This design was run with a modified .lib file in place of the original IHP SG13G2 PDK's. Gate delays, capacitances and power were changed (see the excerpt below), so these are not the results of the original IHP SG13G2. The PDK's .lef, .gds and wire RC files are unchanged.

`src/rtl/alu_arbiter.sv`:
```
// ---------------------------------------------------------------------------
// alu_arbiter
//
// Shares a single ALU between two requesters. One operation is in flight at
// a time: a request is accepted in IDLE, driven into the ALU for one cycle
// (ISSUE, EN=1), read back the following cycle (CAPTURE, OE=1) and returned
// on the response port (RESP) tagged with the requester ID. Illegal opcodes
// bypass the ALU and are answered directly with an error response.
//
// Ports
//   CLK, RST_N              clock, synchronous active-low reset
//   REQx_VALID/READY        request handshake for requester x (0/1)
//   REQx_OP, REQx_A/B       opcode and operands for requester x
//   RSP_VALID/READY         response handshake
//   RSP_ID                  requester that issued the operation
//   RSP_DATA, RSP_FLAGS     result and {CF, OF, SF, ZF}
//   RSP_ERR                 opcode was illegal, nothing executed
//   ALU_EN, ALU_OE          ALU compute / output-enable strobes
//   ALU_OPCODE, ALU_A/B     registered ALU operands
//   ALU_RESULT, ALU_xF      ALU result and flags
// ---------------------------------------------------------------------------
module alu_arbiter #(
  parameter int unsigned WIDTH = 8
) (
  input  logic             CLK,
  input  logic             RST_N,

  input  logic             REQ0_VALID,
  output logic             REQ0_READY,
  input  logic [3:0]       REQ0_OP,
  input  logic [WIDTH-1:0] REQ0_A,
  input  logic [WIDTH-1:0] REQ0_B,

  input  logic             REQ1_VALID,
  output logic             REQ1_READY,
  input  logic [3:0]       REQ1_OP,
  input  logic [WIDTH-1:0] REQ1_A,
  input  logic [WIDTH-1:0] REQ1_B,

  output logic             RSP_VALID,
  input  logic             RSP_READY,
  output logic             RSP_ID,
  output logic [WIDTH-1:0] RSP_DATA,
  output logic [3:0]       RSP_FLAGS,
  output logic             RSP_ERR,

  output logic             ALU_EN,
  output logic             ALU_OE,
  output logic [3:0]       ALU_OPCODE,
  output logic [WIDTH-1:0] ALU_A,
  output logic [WIDTH-1:0] ALU_B,
  input  logic [WIDTH-1:0] ALU_RESULT,
  input  logic             ALU_CF,
  input  logic             ALU_OF,
  input  logic             ALU_SF,
  input  logic             ALU_ZF
);

  typedef enum logic [1:0] {
    IDLE    = 2'd0,
    ISSUE   = 2'd1,
    CAPTURE = 2'd2,
    RESP    = 2'd3
  } state_t;

  state_t           state_q, state_d;
  logic             last_q,  last_d;   // requester served most recently
  logic             id_q,    id_d;
  logic [3:0]       op_q,    op_d;
  logic [WIDTH-1:0] a_q,     a_d;
  logic [WIDTH-1:0] b_q,     b_d;
  logic [WIDTH-1:0] data_q,  data_d;
  logic [3:0]       flags_q, flags_d;
  logic             err_q,   err_d;

  logic             gnt0, gnt1;
  logic             accept;
  logic             sel;
  logic [3:0]       sel_op;
  logic [WIDTH-1:0] sel_a, sel_b;

  // ADD..NOT occupy the contiguous range 0010..0111.
  function automatic logic op_legal(input logic [3:0] op);
    return (op >= 4'd2) && (op <= 4'd7);
  endfunction

  // AND/OR/XOR/NOT: the ALU leaves CF/OF untouched for these.
  function automatic logic op_is_logic(input logic [3:0] op);
    return (op >= 4'd4) && (op <= 4'd7);
  endfunction

  // -------------------------------------------------------------------------
  // Round-robin arbitration. On contention the requester that was not served
  // last wins; last_q resets to 1 so requester 0 wins the first contest.
  // READY is gated by RST_N so nothing is acknowledged while reset is held.
  // -------------------------------------------------------------------------
  always_comb begin
    gnt0       = REQ0_VALID && (!REQ1_VALID || last_q);
    gnt1       = REQ1_VALID && (!REQ0_VALID || !last_q);
    REQ0_READY = RST_N && (state_q == IDLE) && gnt0;
    REQ1_READY = RST_N && (state_q == IDLE) && gnt1;
    accept     = REQ0_READY || REQ1_READY;
    sel        = REQ1_READY;
    sel_op     = sel ? REQ1_OP : REQ0_OP;
    sel_a      = sel ? REQ1_A  : REQ0_A;
    sel_b      = sel ? REQ1_B  : REQ0_B;
  end

  // -------------------------------------------------------------------------
  // Next-state logic
  // -------------------------------------------------------------------------
  always_comb begin
    state_d = state_q;
    last_d  = last_q;
    id_d    = id_q;
    op_d    = op_q;
    a_d     = a_q;
    b_d     = b_q;
    data_d  = data_q;
    flags_d = flags_q;
    err_d   = err_q;

    unique case (state_q)
      IDLE: begin
        if (accept) begin
          id_d   = sel;
          last_d = sel;
          op_d   = sel_op;
          a_d    = sel_a;
          b_d    = sel_b;
          if (op_legal(sel_op)) begin
            state_d = ISSUE;
          end else begin
            // Error response is built here; the ALU strobes never fire.
            state_d = RESP;
            data_d  = '0;
            flags_d = '0;
            err_d   = 1'b1;
          end
        end
      end

      ISSUE: begin
        state_d = CAPTURE;
      end

      CAPTURE: begin
        data_d  = ALU_RESULT;
        flags_d = {op_is_logic(op_q) ? 1'b0 : ALU_CF,
                   op_is_logic(op_q) ? 1'b0 : ALU_OF,
                   ALU_SF,
                   ALU_ZF};
        err_d   = 1'b0;
        state_d = RESP;
      end

      RESP: begin
        if (RSP_READY) begin
          state_d = IDLE;
        end
      end

      default: begin
        state_d = IDLE;
      end
    endcase
  end

  // -------------------------------------------------------------------------
  // State and datapath registers
  // -------------------------------------------------------------------------
  always_ff @(posedge CLK) begin
    if (!RST_N) begin
      state_q <= IDLE;
      last_q  <= 1'b1;
      id_q    <= 1'b0;
      op_q    <= '0;
      a_q     <= '0;
      b_q     <= '0;
      data_q  <= '0;
      flags_q <= '0;
      err_q   <= 1'b0;
    end else begin
      state_q <= state_d;
      last_q  <= last_d;
      id_q    <= id_d;
      op_q    <= op_d;
      a_q     <= a_d;
      b_q     <= b_d;
      data_q  <= data_d;
      flags_q <= flags_d;
      err_q   <= err_d;
    end
  end

  // -------------------------------------------------------------------------
  // Outputs: strobes decode the state register, operands come straight from
  // the request registers so they only move on a request handshake.
  // -------------------------------------------------------------------------
  assign ALU_EN     = (state_q == ISSUE);
  assign ALU_OE     = (state_q == CAPTURE);
  assign ALU_OPCODE = op_q;
  assign ALU_A      = a_q;
  assign ALU_B      = b_q;

  assign RSP_VALID  = (state_q == RESP);
  assign RSP_ID     = id_q;
  assign RSP_DATA   = data_q;
  assign RSP_FLAGS  = flags_q;
  assign RSP_ERR    = err_q;

endmodule

```
`config.mk`:
```
export PLATFORM = ihp-sg13g2
export DESIGN_NAME = alu_arbiter
export DESIGN_NICKNAME = d
export VERILOG_FILES = /design/src/rtl/alu_arbiter.sv
export SDC_FILE = /design/constraint.sdc
export NUM_CORES = 1
export LEC_CHECK = 0
export BUFFER_PORTS_ARGS = -buffer_cell sg13g2_buf_2
export CORE_AREA = 20 20 137 94
export DETAILED_ROUTE_END_ITERATION = 12
export DIE_AREA = 0 0 157 114
export GPL_ROUTABILITY_DRIVEN = 1
export GPL_TIMING_DRIVEN = 0
export LIB_FILES = /design/modified/sg13g2_stdcell_typ_1p20V_25C.lib
export PLACE_DENSITY = 0.82
export SYNTH_ARGS = -nofsm -noshare
export SYNTH_HDL_FRONTEND = slang
export SYNTH_SLANG_ARGS = --single-unit
export TNS_END_PERCENT = 100
```
`constraint.sdc`:
```
create_clock -name CLK -period 1.19 [get_ports CLK]
set_input_delay 0.2975 -clock CLK [delete_from_list [all_inputs] [get_ports CLK]]
set_output_delay 0.2975 -clock CLK [all_outputs]
set_load 0.05 [all_outputs]
```
`ihp-sg13g2_excerpts/config.mk`:
```
# From ihp-sg13g2/config.mk (excerpt)
# The design's config.mk overrides what is set with ?=.
export DONT_USE_CELLS += \
sg13g2_lgcp_1 \
sg13g2_sighold \
sg13g2_slgcp_1 \
sg13g2_dfrbp_2
export MIN_ROUTING_LAYER    ?= Metal2
export MAX_ROUTING_LAYER    ?= Metal5
```
`ihp-sg13g2_excerpts/tech.lef`:
```
# From ihp-sg13g2/lef/sg13g2_tech.lef (excerpt)
LAYER Metal1
  TYPE ROUTING ;
  DIRECTION HORIZONTAL ;
  PITCH 0.42 ;
  WIDTH 0.16 ;
END Metal1
LAYER Metal2
  TYPE ROUTING ;
  DIRECTION VERTICAL ;
  PITCH 0.48 ;
  WIDTH 0.20 ;
END Metal2
LAYER Metal3
  TYPE ROUTING ;
  DIRECTION HORIZONTAL ;
  PITCH 0.42 ;
  WIDTH 0.20 ;
END Metal3
LAYER Metal4
  TYPE ROUTING ;
  DIRECTION VERTICAL ;
  PITCH 0.48 ;
  WIDTH 0.20 ;
END Metal4
LAYER Metal5
  TYPE ROUTING ;
  DIRECTION HORIZONTAL ;
  PITCH 0.42 ;
  WIDTH 0.20 ;
END Metal5
# From ihp-sg13g2/lef/sg13g2_stdcell.lef (excerpt)
SITE CoreSite
  CLASS CORE ;
  SIZE 0.48 BY 3.78 ;
END CoreSite
```
`ihp-sg13g2_excerpts/setRC.tcl`:
```
# From ihp-sg13g2/setRC.tcl (excerpt)
# kohm/um and pF/um, for estimates until the routed wires are extracted.
set_layer_rc -layer Metal2 -resistance 2.53519E-03 -capacitance 1.69121E-04
set_layer_rc -layer Metal3 -resistance 1.54329E-03 -capacitance 1.82832E-04
set_layer_rc -layer Metal4 -resistance 6.31424E-04 -capacitance 1.66454E-04
set_layer_rc -layer Metal5 -resistance 6.84051E-04 -capacitance 8.57431E-05
set_wire_rc -signal -resistance 2.07259E-03 -capacitance 1.73072E-04
set_wire_rc -clock -resistance 2.48603E-03 -capacitance 1.44812E-04
```
`ihp-sg13g2_excerpts/modified/cells.lib`:
```
/* Modified .lib (not the original IHP SG13G2 values) */
/* Excerpt of the modified library that the flow read. It holds, for a selection of cell families,
   the type with the most total area after synthesis of the first run. It also covers part of the
   worst setup path after synthesis of the first run. Delay tables are given for some arcs of that
   path, cut to the rows and columns near its slews and loads. Of an arc's conditions, only those
   that set its delay on the path are kept. Further tables are examples, with their first few index
   points only. Other cells, attributes and tables are omitted. */
/* /design/modified/sg13g2_stdcell_typ_1p20V_25C.lib (modified) */
library (sg13g2_stdcell_typ_1p20V_25C) {
  delay_model : table_lookup;
  capacitive_load_unit (1,pf);
  leakage_power_unit : "1pW";
  time_unit : "1ns";
  voltage_unit : "1V";
  input_threshold_pct_fall : 50;
  input_threshold_pct_rise : 50;
  nom_voltage : 1.2;
  output_threshold_pct_fall : 50;
  output_threshold_pct_rise : 50;
  slew_lower_threshold_pct_fall : 20;
  slew_lower_threshold_pct_rise : 20;
  slew_upper_threshold_pct_fall : 80;
  slew_upper_threshold_pct_rise : 80;
  power_lut_template (POWER_7x7ds1) {
    variable_1 : input_transition_time;
    variable_2 : total_output_net_capacitance;
  }
  lu_table_template (TIMING_DELAY_7x7ds1) {
    variable_1 : input_net_transition;
    variable_2 : total_output_net_capacitance;
  }
  power_lut_template (passive_POWER_7x1ds1) {
    variable_1 : input_transition_time;
  }
  cell (sg13g2_a21o_2) {
    area : 14.5152;
    pin (X) {
      direction : "output";
      function : "((A1*A2)+B1)";
      timing () {
        related_pin : "A1";
        timing_sense : positive_unate;
        timing_type : combinational;
        when : "!B1";
        cell_rise (TIMING_DELAY_7x7ds1) {
          index_1 ("0.0186, 0.0966, 0.174");
          index_2 ("0.001, 0.0468");
          values ( \
            "0.086373, 0.163742", \
            "0.124011, 0.201969", \
            "0.15128, 0.230672" \
          );
        }
      }
    }
    pin (A1) {
      direction : "input";
      capacitance : 0.0025219;
    }
    pin (A2) {
      direction : "input";
      capacitance : 0.00251637;
    }
    pin (B1) {
      direction : "input";
      capacitance : 0.00239122;
    }
  }
  cell (sg13g2_a21oi_1) {
    area : 9.072;
    cell_leakage_power : 122.49;
    pin (Y) {
      direction : "output";
      function : "!((A1*A2)+B1)";
    }
    pin (A1) {
      direction : "input";
      capacitance : 0.00262211;
    }
    pin (A2) {
      direction : "input";
      capacitance : 0.00265306;
    }
    pin (B1) {
      direction : "input";
      capacitance : 0.00250411;
    }
  }
  cell (sg13g2_and2_1) {
    area : 9.072;
    cell_leakage_power : 130.73;
    pin (X) {
      direction : "output";
      function : "(A*B)";
      timing () {
        related_pin : "A";
        timing_sense : positive_unate;
        timing_type : combinational;
        cell_rise (TIMING_DELAY_7x7ds1) {
          index_1 ("0.0186, 0.0966, 0.174");
          index_2 ("0.001, 0.0234");
          values ( \
            "0.079557, 0.162098", \
            "0.118185, 0.201894", \
            "0.143533, 0.228234" \
          );
        }
      }
    }
    pin (A) {
      direction : "input";
      capacitance : 0.00221203;
    }
    pin (B) {
      direction : "input";
      capacitance : 0.00220642;
    }
  }
  cell (sg13g2_buf_8) {
    area : 23.5872;
    cell_leakage_power : 1087.52;
    pin (X) {
      direction : "output";
      function : "A";
      timing () {
        related_pin : "A";
        timing_sense : positive_unate;
        timing_type : combinational;
        cell_rise (TIMING_DELAY_7x7ds1) {
          index_1 ("0.0186, 0.0966");
          index_2 ("0.001, 0.1872, 0.312");
          values ( \
            "0.0676032, 0.15574, 0.208819", \
            "0.113351, 0.202911, 0.25581" \
          );
        }
      }
    }
    pin (A) {
      direction : "input";
      capacitance : 0.00753789;
    }
  }
  cell (sg13g2_dfrbpq_1) {
    area : 48.9888;
    cell_leakage_power : 571.778;
    pin (Q) {
      direction : "output";
      function : "IQ";
      timing () {
        related_pin : "CLK";
        timing_sense : non_unate;
        timing_type : rising_edge;
        cell_rise (TIMING_DELAY_7x7ds1) {
          index_1 ("0.0186, 0.0966, 0.174");
          index_2 ("0.001, 0.0234, 0.039");
          values ( \
            "0.143807, 0.203832, 0.243682", \
            "0.178372, 0.238926, 0.278883", \
            "0.201988, 0.26243, 0.302377" \
          );
        }
      }
    }
    pin (CLK) {
      direction : "input";
      capacitance : 0.00199417;
      internal_power () {
        rise_power (passive_POWER_7x1ds1) {
          index_1 ("0.0186, 0.0966, 0.174");
          values ( \
            "0.00751182, 0.00724914, 0.00726709" \
          );
        }
      }
    }
    pin (D) {
      direction : "input";
      capacitance : 0.00102213;
    }
    pin (RESET_B) {
      direction : "input";
      capacitance : 0.0036624;
    }
    ff (IQ,IQN) {
      clear : "RESET_B'";
      clocked_on : "CLK";
      next_state : "D";
    }
  }
  cell (sg13g2_inv_1) {
    area : 5.4432;
    cell_leakage_power : 110.886;
    pin (Y) {
      direction : "output";
      function : "!(A)";
    }
    pin (A) {
      direction : "input";
      capacitance : 0.00226529;
    }
  }
  cell (sg13g2_inv_2) {
    area : 7.2576;
    pin (Y) {
      direction : "output";
      function : "!(A)";
      timing () {
        related_pin : "A";
        timing_sense : negative_unate;
        timing_type : combinational;
        cell_rise (TIMING_DELAY_7x7ds1) {
          index_1 ("0.0186, 0.0966");
          index_2 ("0.001, 0.0468, 0.078");
          values ( \
            "0.0164513, 0.0775579, 0.117345", \
            "0.0309704, 0.116579, 0.157961" \
          );
        }
      }
    }
    pin (A) {
      direction : "input";
      capacitance : 0.00448316;
    }
  }
  cell (sg13g2_mux2_1) {
    area : 18.144;
    cell_leakage_power : 342.411;
    pin (X) {
      direction : "output";
      function : "(!S*A0)+(S*A1)";
      timing () {
        related_pin : "A0";
        timing_sense : positive_unate;
        timing_type : combinational;
        cell_rise (TIMING_DELAY_7x7ds1) {
          index_1 ("0.0186, 0.0966");
          index_2 ("0.001, 0.0234");
          values ( \
            "0.0707639, 0.134018", \
            "0.102573, 0.166126" \
          );
        }
      }
      internal_power () {
        related_pin : "S";
        rise_power (POWER_7x7ds1) {
          index_1 ("0.0186, 0.0966");
          index_2 ("0.001, 0.0234, 0.039");
          values ( \
            "0.00689835, 0.0071876, 0.0072085", \
            "0.00682893, 0.00710351, 0.0071479" \
          );
        }
      }
    }
    pin (A0) {
      direction : "input";
      capacitance : 0.00225225;
    }
    pin (A1) {
      direction : "input";
      capacitance : 0.00233653;
    }
    pin (S) {
      direction : "input";
      capacitance : 0.00409075;
    }
  }
  cell (sg13g2_nand4_1) {
    area : 10.8864;
    cell_leakage_power : 115.38;
    pin (Y) {
      direction : "output";
      function : "!(A*B*C*D)";
      timing () {
        related_pin : "A";
        timing_sense : negative_unate;
        timing_type : combinational;
        cell_fall (TIMING_DELAY_7x7ds1) {
          index_1 ("0.0186, 0.0966, 0.174");
          index_2 ("0.001, 0.0234, 0.039");
          values ( \
            "0.0434281, 0.17952, 0.272623", \
            "0.0632957, 0.204821, 0.298273", \
            "0.0772943, 0.230086, 0.324127" \
          );
        }
      }
    }
    pin (A) {
      direction : "input";
      capacitance : 0.00192359;
    }
    pin (B) {
      direction : "input";
      capacitance : 0.00201693;
    }
    pin (C) {
      direction : "input";
      capacitance : 0.00202948;
    }
    pin (D) {
      direction : "input";
      capacitance : 0.00200956;
    }
  }
  cell (sg13g2_nor2b_2) {
    area : 12.7008;
    cell_leakage_power : 407.398;
    pin (Y) {
      direction : "output";
      function : "!(A+!B_N)";
      timing () {
        related_pin : "A";
        timing_sense : negative_unate;
        timing_type : combinational;
        cell_rise (TIMING_DELAY_7x7ds1) {
          index_1 ("0.0186, 0.0966");
          index_2 ("0.001, 0.0468");
          values ( \
            "0.0304147, 0.165249", \
            "0.0507922, 0.200221" \
          );
        }
      }
    }
    pin (A) {
      direction : "input";
      capacitance : 0.00397016;
    }
    pin (B_N) {
      direction : "input";
      capacitance : 0.00187633;
    }
  }
  cell (sg13g2_o21ai_1) {
    area : 9.072;
    cell_leakage_power : 163.366;
    pin (Y) {
      direction : "output";
      function : "!((A1+A2)*B1)";
      timing () {
        related_pin : "A1";
        timing_sense : negative_unate;
        timing_type : combinational;
        cell_fall (TIMING_DELAY_7x7ds1) {
          index_1 ("0.0186, 0.0966");
          index_2 ("0.001, 0.0234");
          values ( \
            "0.0630261, 0.192282", \
            "0.0995686, 0.240115" \
          );
        }
      }
      internal_power () {
        related_pin : "B1";
        rise_power (POWER_7x7ds1) {
          index_1 ("0.0186, 0.0966");
          index_2 ("0.001, 0.0234, 0.039");
          values ( \
            "0.001519, 0.00197964, 0.0019728", \
            "0.00138144, 0.00176794, 0.00180289" \
          );
        }
      }
    }
    pin (A1) {
      direction : "input";
      capacitance : 0.0028321;
    }
    pin (A2) {
      direction : "input";
      capacitance : 0.0028061;
    }
    pin (B1) {
      direction : "input";
      capacitance : 0.00269609;
    }
  }
  cell (sg13g2_tiehi) {
    area : 7.2576;
    cell_leakage_power : 66.1954;
    pin (L_HI) {
      direction : "output";
      function : "1";
    }
  }
}
```
(results with the modified .lib)
### Cells and area after synthesis of the first run, for the excerpt's cell types

Instances and area
* dfrbpq_1: number 37, area 1812.6 um^2
* o21ai_1: number 59, area 535.2 um^2
* mux2_1: number 20, area 362.9 um^2
* and2_1: number 36, area 326.6 um^2
* inv_1: number 43, area 234.1 um^2
* a21oi_1: number 25, area 226.8 um^2
* buf_8: number 4, area 94.3 um^2
* nand4_1: number 4, area 43.5 um^2
* a21o_2: number 1, area 14.5 um^2
* nor2b_2: number 1, area 12.7 um^2
* inv_2: number 1, area 7.3 um^2
* tiehi: number 1, area 7.3 um^2
* other types (12): number 31, area 292.1 um^2
* all cells: number 263, area 3969.9 um^2

### Worst setup path after synthesis of the first run, arc by arc

OpenSTA, ideal clock, no wires.

* kind: input-to-reg
* arrival at the input port: 0.2975 ns

Arc by arc
* buf_2: pins A -> X, edges rise -> rise, input transition 0.0000 ns, output load 0.0173 pF, arc delay 0.0871 ns, arrival at the output 0.3846 ns
* nand4_1: pins A -> Y, edges rise -> fall, input transition 0.0556 ns, output load 0.0023 pF, arc delay 0.0607 ns, arrival at the output 0.4452 ns
* buf_2: pins A -> X, edges fall -> fall, input transition 0.0527 ns, output load 0.0155 pF, arc delay 0.1169 ns, arrival at the output 0.5622 ns
* inv_2: pins A -> Y, edges fall -> rise, input transition 0.0456 ns, output load 0.0551 pF, arc delay 0.1018 ns, arrival at the output 0.6639 ns
* a21o_2: pins A1 -> X, edges rise -> rise, input transition 0.1099 ns, output load 0.0135 pF, arc delay 0.1500 ns, arrival at the output 0.8139 ns
* buf_8: pins A -> X, edges rise -> rise, input transition 0.0471 ns, output load 0.0291 pF, arc delay 0.0977 ns, arrival at the output 0.9116 ns
* o21ai_1: pins A1 -> Y, edges rise -> fall, input transition 0.0353 ns, output load 0.0010 pF, arc delay 0.0710 ns, arrival at the output 0.9826 ns

* arrival: 0.9826 ns
* required time: 1.0734 ns
* setup slack: 0.0908 ns

(results with the modified .lib)
==> results.cfg, run 1 <==
[routing]
drc = 0
via_per_inst = 5.162
totalWireLength_mm = 11.51
drt_iter0_drc = 155
dr.pass1.iters = 4
vias = 2292
drt.antenna.violating_nets = 0
wire_per_inst_um = 25.92

[setup_path]
cp.required_ns = 0.89
reg2reg_from = state_q[0]$_SDFFE_PN0P_
crit_path_cell_trace = nor2_2 -> buf_2 -> nand4_1 -> buf_2 -> inv_4 -> buf_16
path_max_fanout = 3
crit_start = state_q[0]$_SDFFE_PN0P_
startpoint_type = flop
end_kind = output pin
cp.arrival_ns = 0.96
critPathBufInv = 4
critPathMostFrequentCell = buf_2
slowest_stage = dfrbpq_2
crit_type = flop to output pin
max_stage_delay_ns = 0.19
path_delay_family = buffers and inverters

[sta]
period_share_pct = 105.4
final_hold_viol_count = 0
worst_slack_ns = -0.06381
rsz0062_at_grt = yes
maxSlewViolCount = 0
fin_hold_ws_ns = 0.1798
fin_tns_setup_ns = -0.1245
finalSetupViolCount = 3
worst_slew_pin_slew_ns = 0.2230
period_needed_ns = 1.254
drv_fanout = 0
slew_headroom_pct = 91.11
skew_ns = 0.009013
fmaxAchievable_ghz = 0.7976

[floorplan]
die_w_um = 157
core_area_mm2 = 0.007936
ioPinCount = 96
die_area_mm2 = 0.01790
die-height_um = 114
start_util_pct = 50.02
fp-row-count = 18
tapcell.inserted = 0

[placement]
dpl_cell_area_mm2 = 0.005207
dp.final_hpwl_mm = 8.648
numPortBuffers = 94
dp_cells = 410
pre_cts_slack_ns = -0.4888
gp_congestion = 0.5371

[final_layout]
drive_above_1_share_pct = 34.01
multiInputGateArea_mm2 = 0.001678
seqCellArea_mm2 = 0.001818
syn2layout_area_growth_pct = 54.02
nFillCells = 351
stdcell_area_mm2 = 0.006115
nNetsFinal = 500
layout.cells.non_filler = 444
diodes = 0

[grt]
grt_pass1_vias = 2429
antenna_found_initial = 0
grt_max_degree = 9
grt.total_usage_pct = 8.813
grt_pass1_wl_mm = 17.01
grt_overflow = 0

[synthesis]
seq_area_frac_synth_pct = 45.66
avgSynthCellArea_um2 = 15.09
ys_warn_count = 1
synth_cells = 263
synthesis.area_mm2 = 0.003970
ys_seq_elements = 37
yosysUniqueCellTypes = 24

[status]
violations = negative setup slack
outcome = finished with violations

[clock_tree]
root_buffer = buf_4
clkTransAtPathRegs_ns = 0.05
cts_max_level = 3
numCtsBuffers = 9
ctsLongestPathBuffers = 2
numClockSinks = 37
clk_latency_ns = 0.28
cts_tree = built

[min_path]
hp-start = RSP_READY
hp-class = input port to flop

[power_and_ir_drop]
ir_drop_mv = 17.72
power_density_mw_per_mm2 = 432.8
cellLeakagePower_uw = 0.2136

[job]
cap_violations = 0
## cells in the mapped netlist
master | instances | area, µm²
dfrbpq_1 | 37 | 1813
a221oi_1 | 2 | 29.03
nand4_1 | 4 | 43.55
a21oi_1 | 25 | 226.8
inv_1 | 43 | 234.1
buf_2 | 6 | 54.43
nand3_1 | 2 | 18.14
o21ai_1 | 59 | 535.2
and3_1 | 1 | 12.70
nor2_2 | 1 | 10.89
buf_4 | 2 | 29.03
tiehi | 1 | 7.258
and2_1 | 36 | 326.6
buf_8 | 4 | 94.35
nand2b_1 | 4 | 36.29
nor2b_2 | 1 | 12.70
inv_2 | 1 | 7.258
mux2_1 | 20 | 362.9
a21o_2 | 1 | 14.52
inv_4 | 1 | 10.89
nor2b_1 | 1 | 9.072
nor3_1 | 1 | 9.072
nand2_1 | 2 | 14.52
buf_1 | 8 | 58.06
## timing repair
item	in CTS	in global routing
gates resized for setup	60	28
hold buffers	0	0
setup buffers	18	12
pin swaps	11	9
setup endpoints to repair	38	38
## worst register-to-register path, stage by stage (launching register included)
cell and delay [ns]:
dfrbpq_2 0.19, nor2_2 0.06, buf_2 0.10, nand4_1 0.08
buf_2 0.13, buf_8 0.12, buf_16 0.10, buf_2 0.09
o21ai_1 0.17, a21oi_1 0.06
## registers in the layout, indices dropped and copies added (netlist names)
name / count
RSP_ID: 1
last_q: 1
state_q: 2
RSP_FLAGS: 4
ALU_A: 8
ALU_B: 8
RSP_DATA: 8
ALU_OPCODE: 4
RSP_ERR: 1
## stage by stage
stage / util (%) / power, µW
final: 77.05 / 2646
after global routing: 77.05 / 2765
after CTS: 75.13 / 2603
after detailed placement: 65.62 / 1952
after global placement: 64.06 / 1913
after floorplan: - / 1715
## layout by cell type, fill, tap and decap left out
master and instances:
a221oi_1 2, nor2b_2 2, nand3_1 2, buf_1 26, a21oi_2 2, nand2_1 2, buf_4 9, tiehi 37
nand4_1 4, inv_4 1, a21oi_1 23, dfrbpq_1 34, nor2_2 1, nand2b_1 4, o21ai_1 59, buf_2 103
dfrbpq_2 3, and3_1 1, and2_2 1, nor3_1 1, inv_8 1, buf_8 18, inv_1 43, and2_1 35
mux2_1 20, buf_16 9, a21o_2 1
## cell families after synthesis
group                  after synthesis  share of synthesized area [%]
AO/OA/AOI/OAI                       87                          20.29
flip-flops                          37                          45.66
multiplexers                        20                          9.141
buffers and inverters               65                          12.29
AND/OR/NAND/NOR                     53                          12.43
other                                1                         0.1828
## area by class of cell
cell class,instances,area share [%]
Multi-Input combinational cell,160,27.45
Inverter,45,4.303
Tie cell,37,4.392
Buffer,16,5.579
Timing Repair Buffer,137,26.05
Sequential cell,37,29.73
Clock buffer,12,2.493
## power breakdown
| group | total [µW] | switching, µW | internal [µW] |
|---|---|---|---|
| Combinational | 831 | 457 | 374 |
| Sequential | 1280 | 41.0 | 1240 |
| Clock | 535 | 262 | 273 |
| Total | 2650 | 761 | 1890 |
## metal layers
layer / vias up / wire (µm) / global-route usage (%)
Metal1: 1213 / - / -
Metal2: 999 / 5685 / 20.79
Metal3: 78 / 5341 / 14.82
Metal4: 2 / 482 / 0.4502
Metal5: - / 0 / 0
## path summary, 6_finish.rpt
| kind | to | slack (ns) | depth (start not counted) |
|---|---|---|---|
| worst max-delay path | REQ1_READY | -0.06 | 6 |
| worst min-delay path | state_q[1]$_SDFFE_PN0P_ | 0.18 | 2 |
| worst max register to register | ALU_B[4]$_SDFFE_PN0P_ | 0 | 9 |
| worst min register to register | RSP_ID$_SDFFE_PN0P_ | 0.29 | 2 |
No activity file was read; power rests on OpenSTA's default activity.
==> run 2, diff against run 1 <==
--- a/config.mk
+++ b/config.mk
@@ -7,6 +7,7 @@
 export LEC_CHECK = 0
 export BUFFER_PORTS_ARGS = -buffer_cell sg13g2_buf_2
 export CORE_AREA = 20 20 137 94
+export CTS_CLUSTER_SIZE = 8
 export DETAILED_ROUTE_END_ITERATION = 12
 export DIE_AREA = 0 0 157 114
 export GPL_ROUTABILITY_DRIVEN = 1
==> constraint.sdc (replaced) <==
create_clock -name CLK -period 1.2 [get_ports CLK]
set_input_delay 0.3 -clock CLK [delete_from_list [all_inputs] [get_ports CLK]]
set_output_delay 0.3 -clock CLK [all_outputs]
set_load 0.05 [all_outputs]
(results with the modified .lib)
==> run 2 against run 1 <==
The run still ends with negative setup slack unresolved. Critical path type unchanged. Non-clock buffer count did not move. Sequential power barely moved. First-iteration DRC count fell by 9.0%. Worst hold slack improved by 0.0060 ns. Combinational power fell by 1%. Clock skew rose by 0.0013 ns. Die area did not move. Critical path depth did not move. Setup slack improved by 0.010 ns. Total power fell by 0.68%.
==> results.cfg, run 2 (synthesis gave the netlist of run 1 again) <==
[routing]
via_per_inst = 5.209
drc = 0
drt_iter0_drc = 141
wl_metal4_um = 527
metal3_length_mm = 5.361
wl_metal2_mm = 5.847
drt.antenna.violating_nets = 0
wire_per_inst_um = 26.43
totalWireLength_mm = 11.74
dr.pass1.iters = 4
vias = 2313

[power_and_ir_drop]
ir_drop_mv = 6.515
power_density_mw_per_mm2 = 431.7
cellLeakagePower_uw = 0.2132

[placement]
numPortBuffers = 94
dp.final_hpwl_mm = 8.648
gp_congestion = 0.5371

[clock_tree]
numCtsBuffers = 9
cts-hold-fix-buffers = 0
clk_latency_ns = 0.28
numClockSinks = 37
root_buffer = buf_4
ctsLongestPathBuffers = 2
clkTransAtPathRegs_ns = 0.05
cts_tree = built
cts_max_level = 3

[sta]
maxSlewViolCount = 0
period_needed_ns = 1.254
final_hold_viol_count = 0
fmaxAchievable_ghz = 0.7977
drv_fanout = 0
skew_ns = 0.01031
slew_headroom_pct = 90.47
worst_slew_pin_slew_ns = 0.2388
finalSetupViolCount = 2
worst_slack_ns = -0.05355
rsz0062_at_grt = yes
fin_hold_ws_ns = 0.1858
period_share_pct = 104.5

[min_path]
hp-start = RSP_READY
hp-class = input port to flop

[setup_path]
end_kind = output pin
reg2reg_from = state_q[0]$_SDFFE_PN0P_
cp.required_ns = 0.90
crit_start = state_q[0]$_SDFFE_PN0P_
crit_type = flop to output pin
cp.arrival_ns = 0.95
startpoint_type = flop
path_max_fanout = 3

[grt]
grt.total_usage_pct = 8.773
grt_pass1_vias = 2442
grt_pass1_wl_mm = 16.96
grt_overflow = 0
grt_max_degree = 9
antenna_found_initial = 0

[floorplan]
die_w_um = 157
ioPinCount = 96
core_area_mm2 = 0.007936
die-height_um = 114
fp-row-count = 18
tapcell.inserted = 0
start_util_pct = 50.02
die_area_mm2 = 0.01790

[final_layout]
diodes = 0
syn2layout_area_growth_pct = 53.38
drive_above_1_share_pct = 33.11
final_common_cell = buf_2
nFillCells = 359
fin_util_pct = 76.73
final_cell_mix = buf_2, o21ai_1, inv_1
nNetsFinal = 500

[status]
outcome = finished with violations
violations = negative setup slack

[job]
cap_violations = 0
-- run 2: routing by layer --
metal / track usage (%) / share of wire [%]
Metal4: 0.3178 / 4.5
Metal5: 0 / 0
Metal2: 20.71 / 50
Metal3: 14.84 / 46
-- run 2: layout make-up --
type / instances / area (µm²) / area share, %
Tie cell: 37 / 268.5 / 4.410
Inverter: 45 / 263.1 / 4.321
Multi-Input combinational cell: 160 / 1673 / 27.47
Sequential cell: 37 / 1818 / 29.86
Timing Repair Buffer: 137 / 1573 / 25.83
Buffer: 16 / 341.1 / 5.602
Clock buffer: 12 / 152.4 / 2.503
-- run 2: final timing paths --
kind	cells after the start	to	slack (ns)
setup / recovery	6	REQ1_READY	-0.05
hold / removal	2	state_q[1]$_SDFFE_PN0P_	0.19
hold reg to reg	2	RSP_ID$_SDFFE_PN0P_	0.30
setup reg to reg	9	ALU_A[3]$_SDFFE_PN0P_	0.01
-- run 2: metrics by stage --
stage | cells | area, µm² | setup TNS [ns] | power, µW | worst slack [ns]
after floorplan | 299 | 4231 | 0 | 1700 | 0.09828
after global placement | 393 | 5084 | -0.1534 | 1897 | -0.08335
after detailed placement | 410 | 5207 | -10.37 | 1936 | -0.4813
after CTS | 437 | 5919 | -1.469 | 2574 | -0.1845
after global routing | 444 | 6089 | -0.7419 | 2744 | -0.1270
final | 444 | 6089 | -0.09936 | 2628 | -0.05355
-- run 2: worst max-delay path: stages (launching register included) --
cell and delay, ns:
dfrbpq_2 0.19, nor2_2 0.06, buf_2 0.10, nand4_1 0.07, buf_2 0.13, inv_4 0.04, buf_16 0.09
-- run 2: timing repair --
action | in CTS | in global routing
endpoints found under the hold margin | 0 | 0
endpoints found under the setup margin | 38 | 38
pin swaps | 9 | 8
setup buffers | 18 | 12
resized for setup | 58 | 27
cloned | 0 | 0
-- run 2: power breakdown --
| part | switching, µW | internal [µW] |
|---|---|---|
| clock network | 266 | 271 |
| logic | 456 | 367 |
| registers | 40.5 | 1230 |
| total | 762 | 1870 |
==> run 3, diff against run 2 <==
--- a/config.mk
+++ b/config.mk
@@ -14,6 +14,7 @@
 export GPL_TIMING_DRIVEN = 0
 export LIB_FILES = /design/modified/sg13g2_stdcell_typ_1p20V_25C.lib
 export PLACE_DENSITY = 0.82
+export RECOVER_POWER = 50
 export SYNTH_ARGS = -nofsm -noshare
 export SYNTH_HDL_FRONTEND = slang
 export SYNTH_SLANG_ARGS = --single-unit
(results with the modified .lib)
==> run 3 against run 2 <==
The flow still finishes with violations (negative setup slack). Global-route usage unchanged. Non-clock buffer count unchanged. Setup slack improved by 0.0013 ns. Sequential cell count unchanged. Total power decreased by 0.72%. Utilization decreased by 0.62 points. Die area unchanged. Register-to-register slack about the same. First-iteration DRC count increased by 5.7%. Combinational power decreased by 2%. Clock skew decreased by 0.00078 ns. Critical endpoint unchanged. Largest cell class unchanged.
==> results.cfg, run 3 (synthesis gave the netlist of run 1 again) <==
[setup_path]
crit_type = flop to output pin
startpoint_type = flop
path_max_fanout = 3
end_kind = output pin
cp.arrival_ns = 0.95
cp.required_ns = 0.90

[floorplan]
die_area_mm2 = 0.01790
core_area_mm2 = 0.007936
ioPinCount = 96
die-height_um = 114
start_util_pct = 50.02
die_w_um = 157
fp-row-count = 18
tapcell.inserted = 0

[power_and_ir_drop]
p_clk_share_pct = 20.5
ir_drop_mv = 5.866
combPwrFrac_pct = 30.9
power_density_mw_per_mm2 = 432.0
switching_share_pct = 29.08
seqPwrFrac_pct = 48.6
power.switching_uw = 758.9
internal-power_uw = 1850
cellLeakagePower_uw = 0.2109

[clock_tree]
numCtsBuffers = 9
root_buffer = buf_4
cts_tree = built
clkTransAtPathRegs_ns = 0.05
clk_latency_ns = 0.28
cts_max_level = 3
ctsLongestPathBuffers = 2
cts-hold-fix-buffers = 0
numClockSinks = 37

[final_layout]
nFillCells = 377
final_common_cell = buf_2
layout.cells.non_filler = 444
fin_util_pct = 76.11
diodes = 0
seqCellArea_mm2 = 0.001818
multiInputGateArea_mm2 = 0.001673
final_cell_mix = buf_2, o21ai_1, buf_1
syn2layout_area_growth_pct = 52.15
nNetsFinal = 500
drive_above_1_share_pct = 27.03

[sta]
rsz0062_at_grt = yes
drv_fanout = 0
final_hold_viol_count = 0
period_share_pct = 104.4
fmaxAchievable_ghz = 0.7986
finalSetupViolCount = 2
maxSlewViolCount = 0
skew_ns = 0.009527
slew_headroom_pct = 88.20
worst_slew_pin_slew_ns = 0.2959
worst_slack_ns = -0.05224
period_needed_ns = 1.252

[routing]
vias = 2328
wire_per_inst_um = 26.42
drt.antenna.violating_nets = 0
drc = 0
drt_iter0_drc = 149
via_per_inst = 5.243
totalWireLength_mm = 11.73
dr.pass1.iters = 4

[grt]
grt_pass1_vias = 2442
grt.total_usage_pct = 8.773
top_usage_layer = Metal2
antenna_found_initial = 0
grt_pass1_wl_mm = 16.96
grt_overflow = 0
grt_use_metal4_pct = 0.3178
gr-usage-metal3_pct = 14.84
grt_max_degree = 9
use_metal2_pct = 20.71

[placement]
numPortBuffers = 94
dp_cells = 410
gp_congestion = 0.5371
dp.final_hpwl_mm = 8.648

[job]
cap_violations = 0

[status]
outcome = finished with violations
violations = negative setup slack

[min_path]
hp-class = input port to flop
run 3: routing by layer:
metal   routed length [µm]  up-vias
Metal3                5353       81
Metal5                   0        -
Metal2                5869     1031
Metal4                 506        0
Metal1                   -     1216
run 3: per-stage QoR:
step | hold WS, ns | setup TNS [ns] | power (µW) | setup slack, ns | area [µm²]
2_1_floorplan | 0.2894 | 0 | 1700 | 0.09828 | 4231
3_3_place_gp | 0.2720 | -0.1534 | 1897 | -0.08335 | 5084
3_5_place_dp | 0.2838 | -10.37 | 1936 | -0.4813 | 5207
4_1_cts | 0.1718 | -1.469 | 2574 | -0.1845 | 5919
5_1_grt | 0.1610 | -0.7419 | 2729 | -0.1270 | 6040
6_report | 0.1826 | -0.09661 | 2610 | -0.05224 | 6040
run 3: critical path, stage by stage, from the launching register on:
cell and delay [ns]:
dfrbpq_2 0.19, nor2_2 0.06, buf_2 0.10, nand4_1 0.08, buf_2 0.13, inv_4 0.04, buf_16 0.09
run 3: repair_timing:
| item | CTS | global route |
|---|---|---|
| resized for setup | 58 | 27 |
| setup buffers | 18 | 12 |
| setup endpoints to repair | 38 | 38 |
| pin swaps | 9 | 8 |
run 3: final timing paths:
kind                      startpoint                       to  slack, ns  depth (start not counted)
min                        RSP_READY  state_q[1]$_SDFFE_PN0P_       0.18                          2
min reg2reg      RSP_ID$_SDFFE_PN0P_      RSP_ID$_SDFFE_PN0P_       0.30                          2
max reg2reg  state_q[0]$_SDFFE_PN0P_    ALU_A[3]$_SDFFE_PN0P_       0.01                          9
max          state_q[0]$_SDFFE_PN0P_               REQ1_READY      -0.05                          6
run 3: final cells by class:
type,instances,share of cell area (%)
multi-input cells,160,27.70
flip-flops and latches,37,30.10
clock buffers,12,2.523
repair buffers,137,25.23
plain buffers,16,5.647
inverters,45,4.356
tie cells,37,4.446
run 3: power groups by stage:
stage / Clock (µW) / Sequential [µW] / Combinational, µW
6_report: 534 / 1270 / 807
5_1_grt: 592 / 1270 / 863
4_1_cts: 537 / 1270 / 765
3_5_place_dp: 0 / 1280 / 653
3_3_place_gp: 0 / 1280 / 620
2_1_floorplan: 0 / 1430 / 266
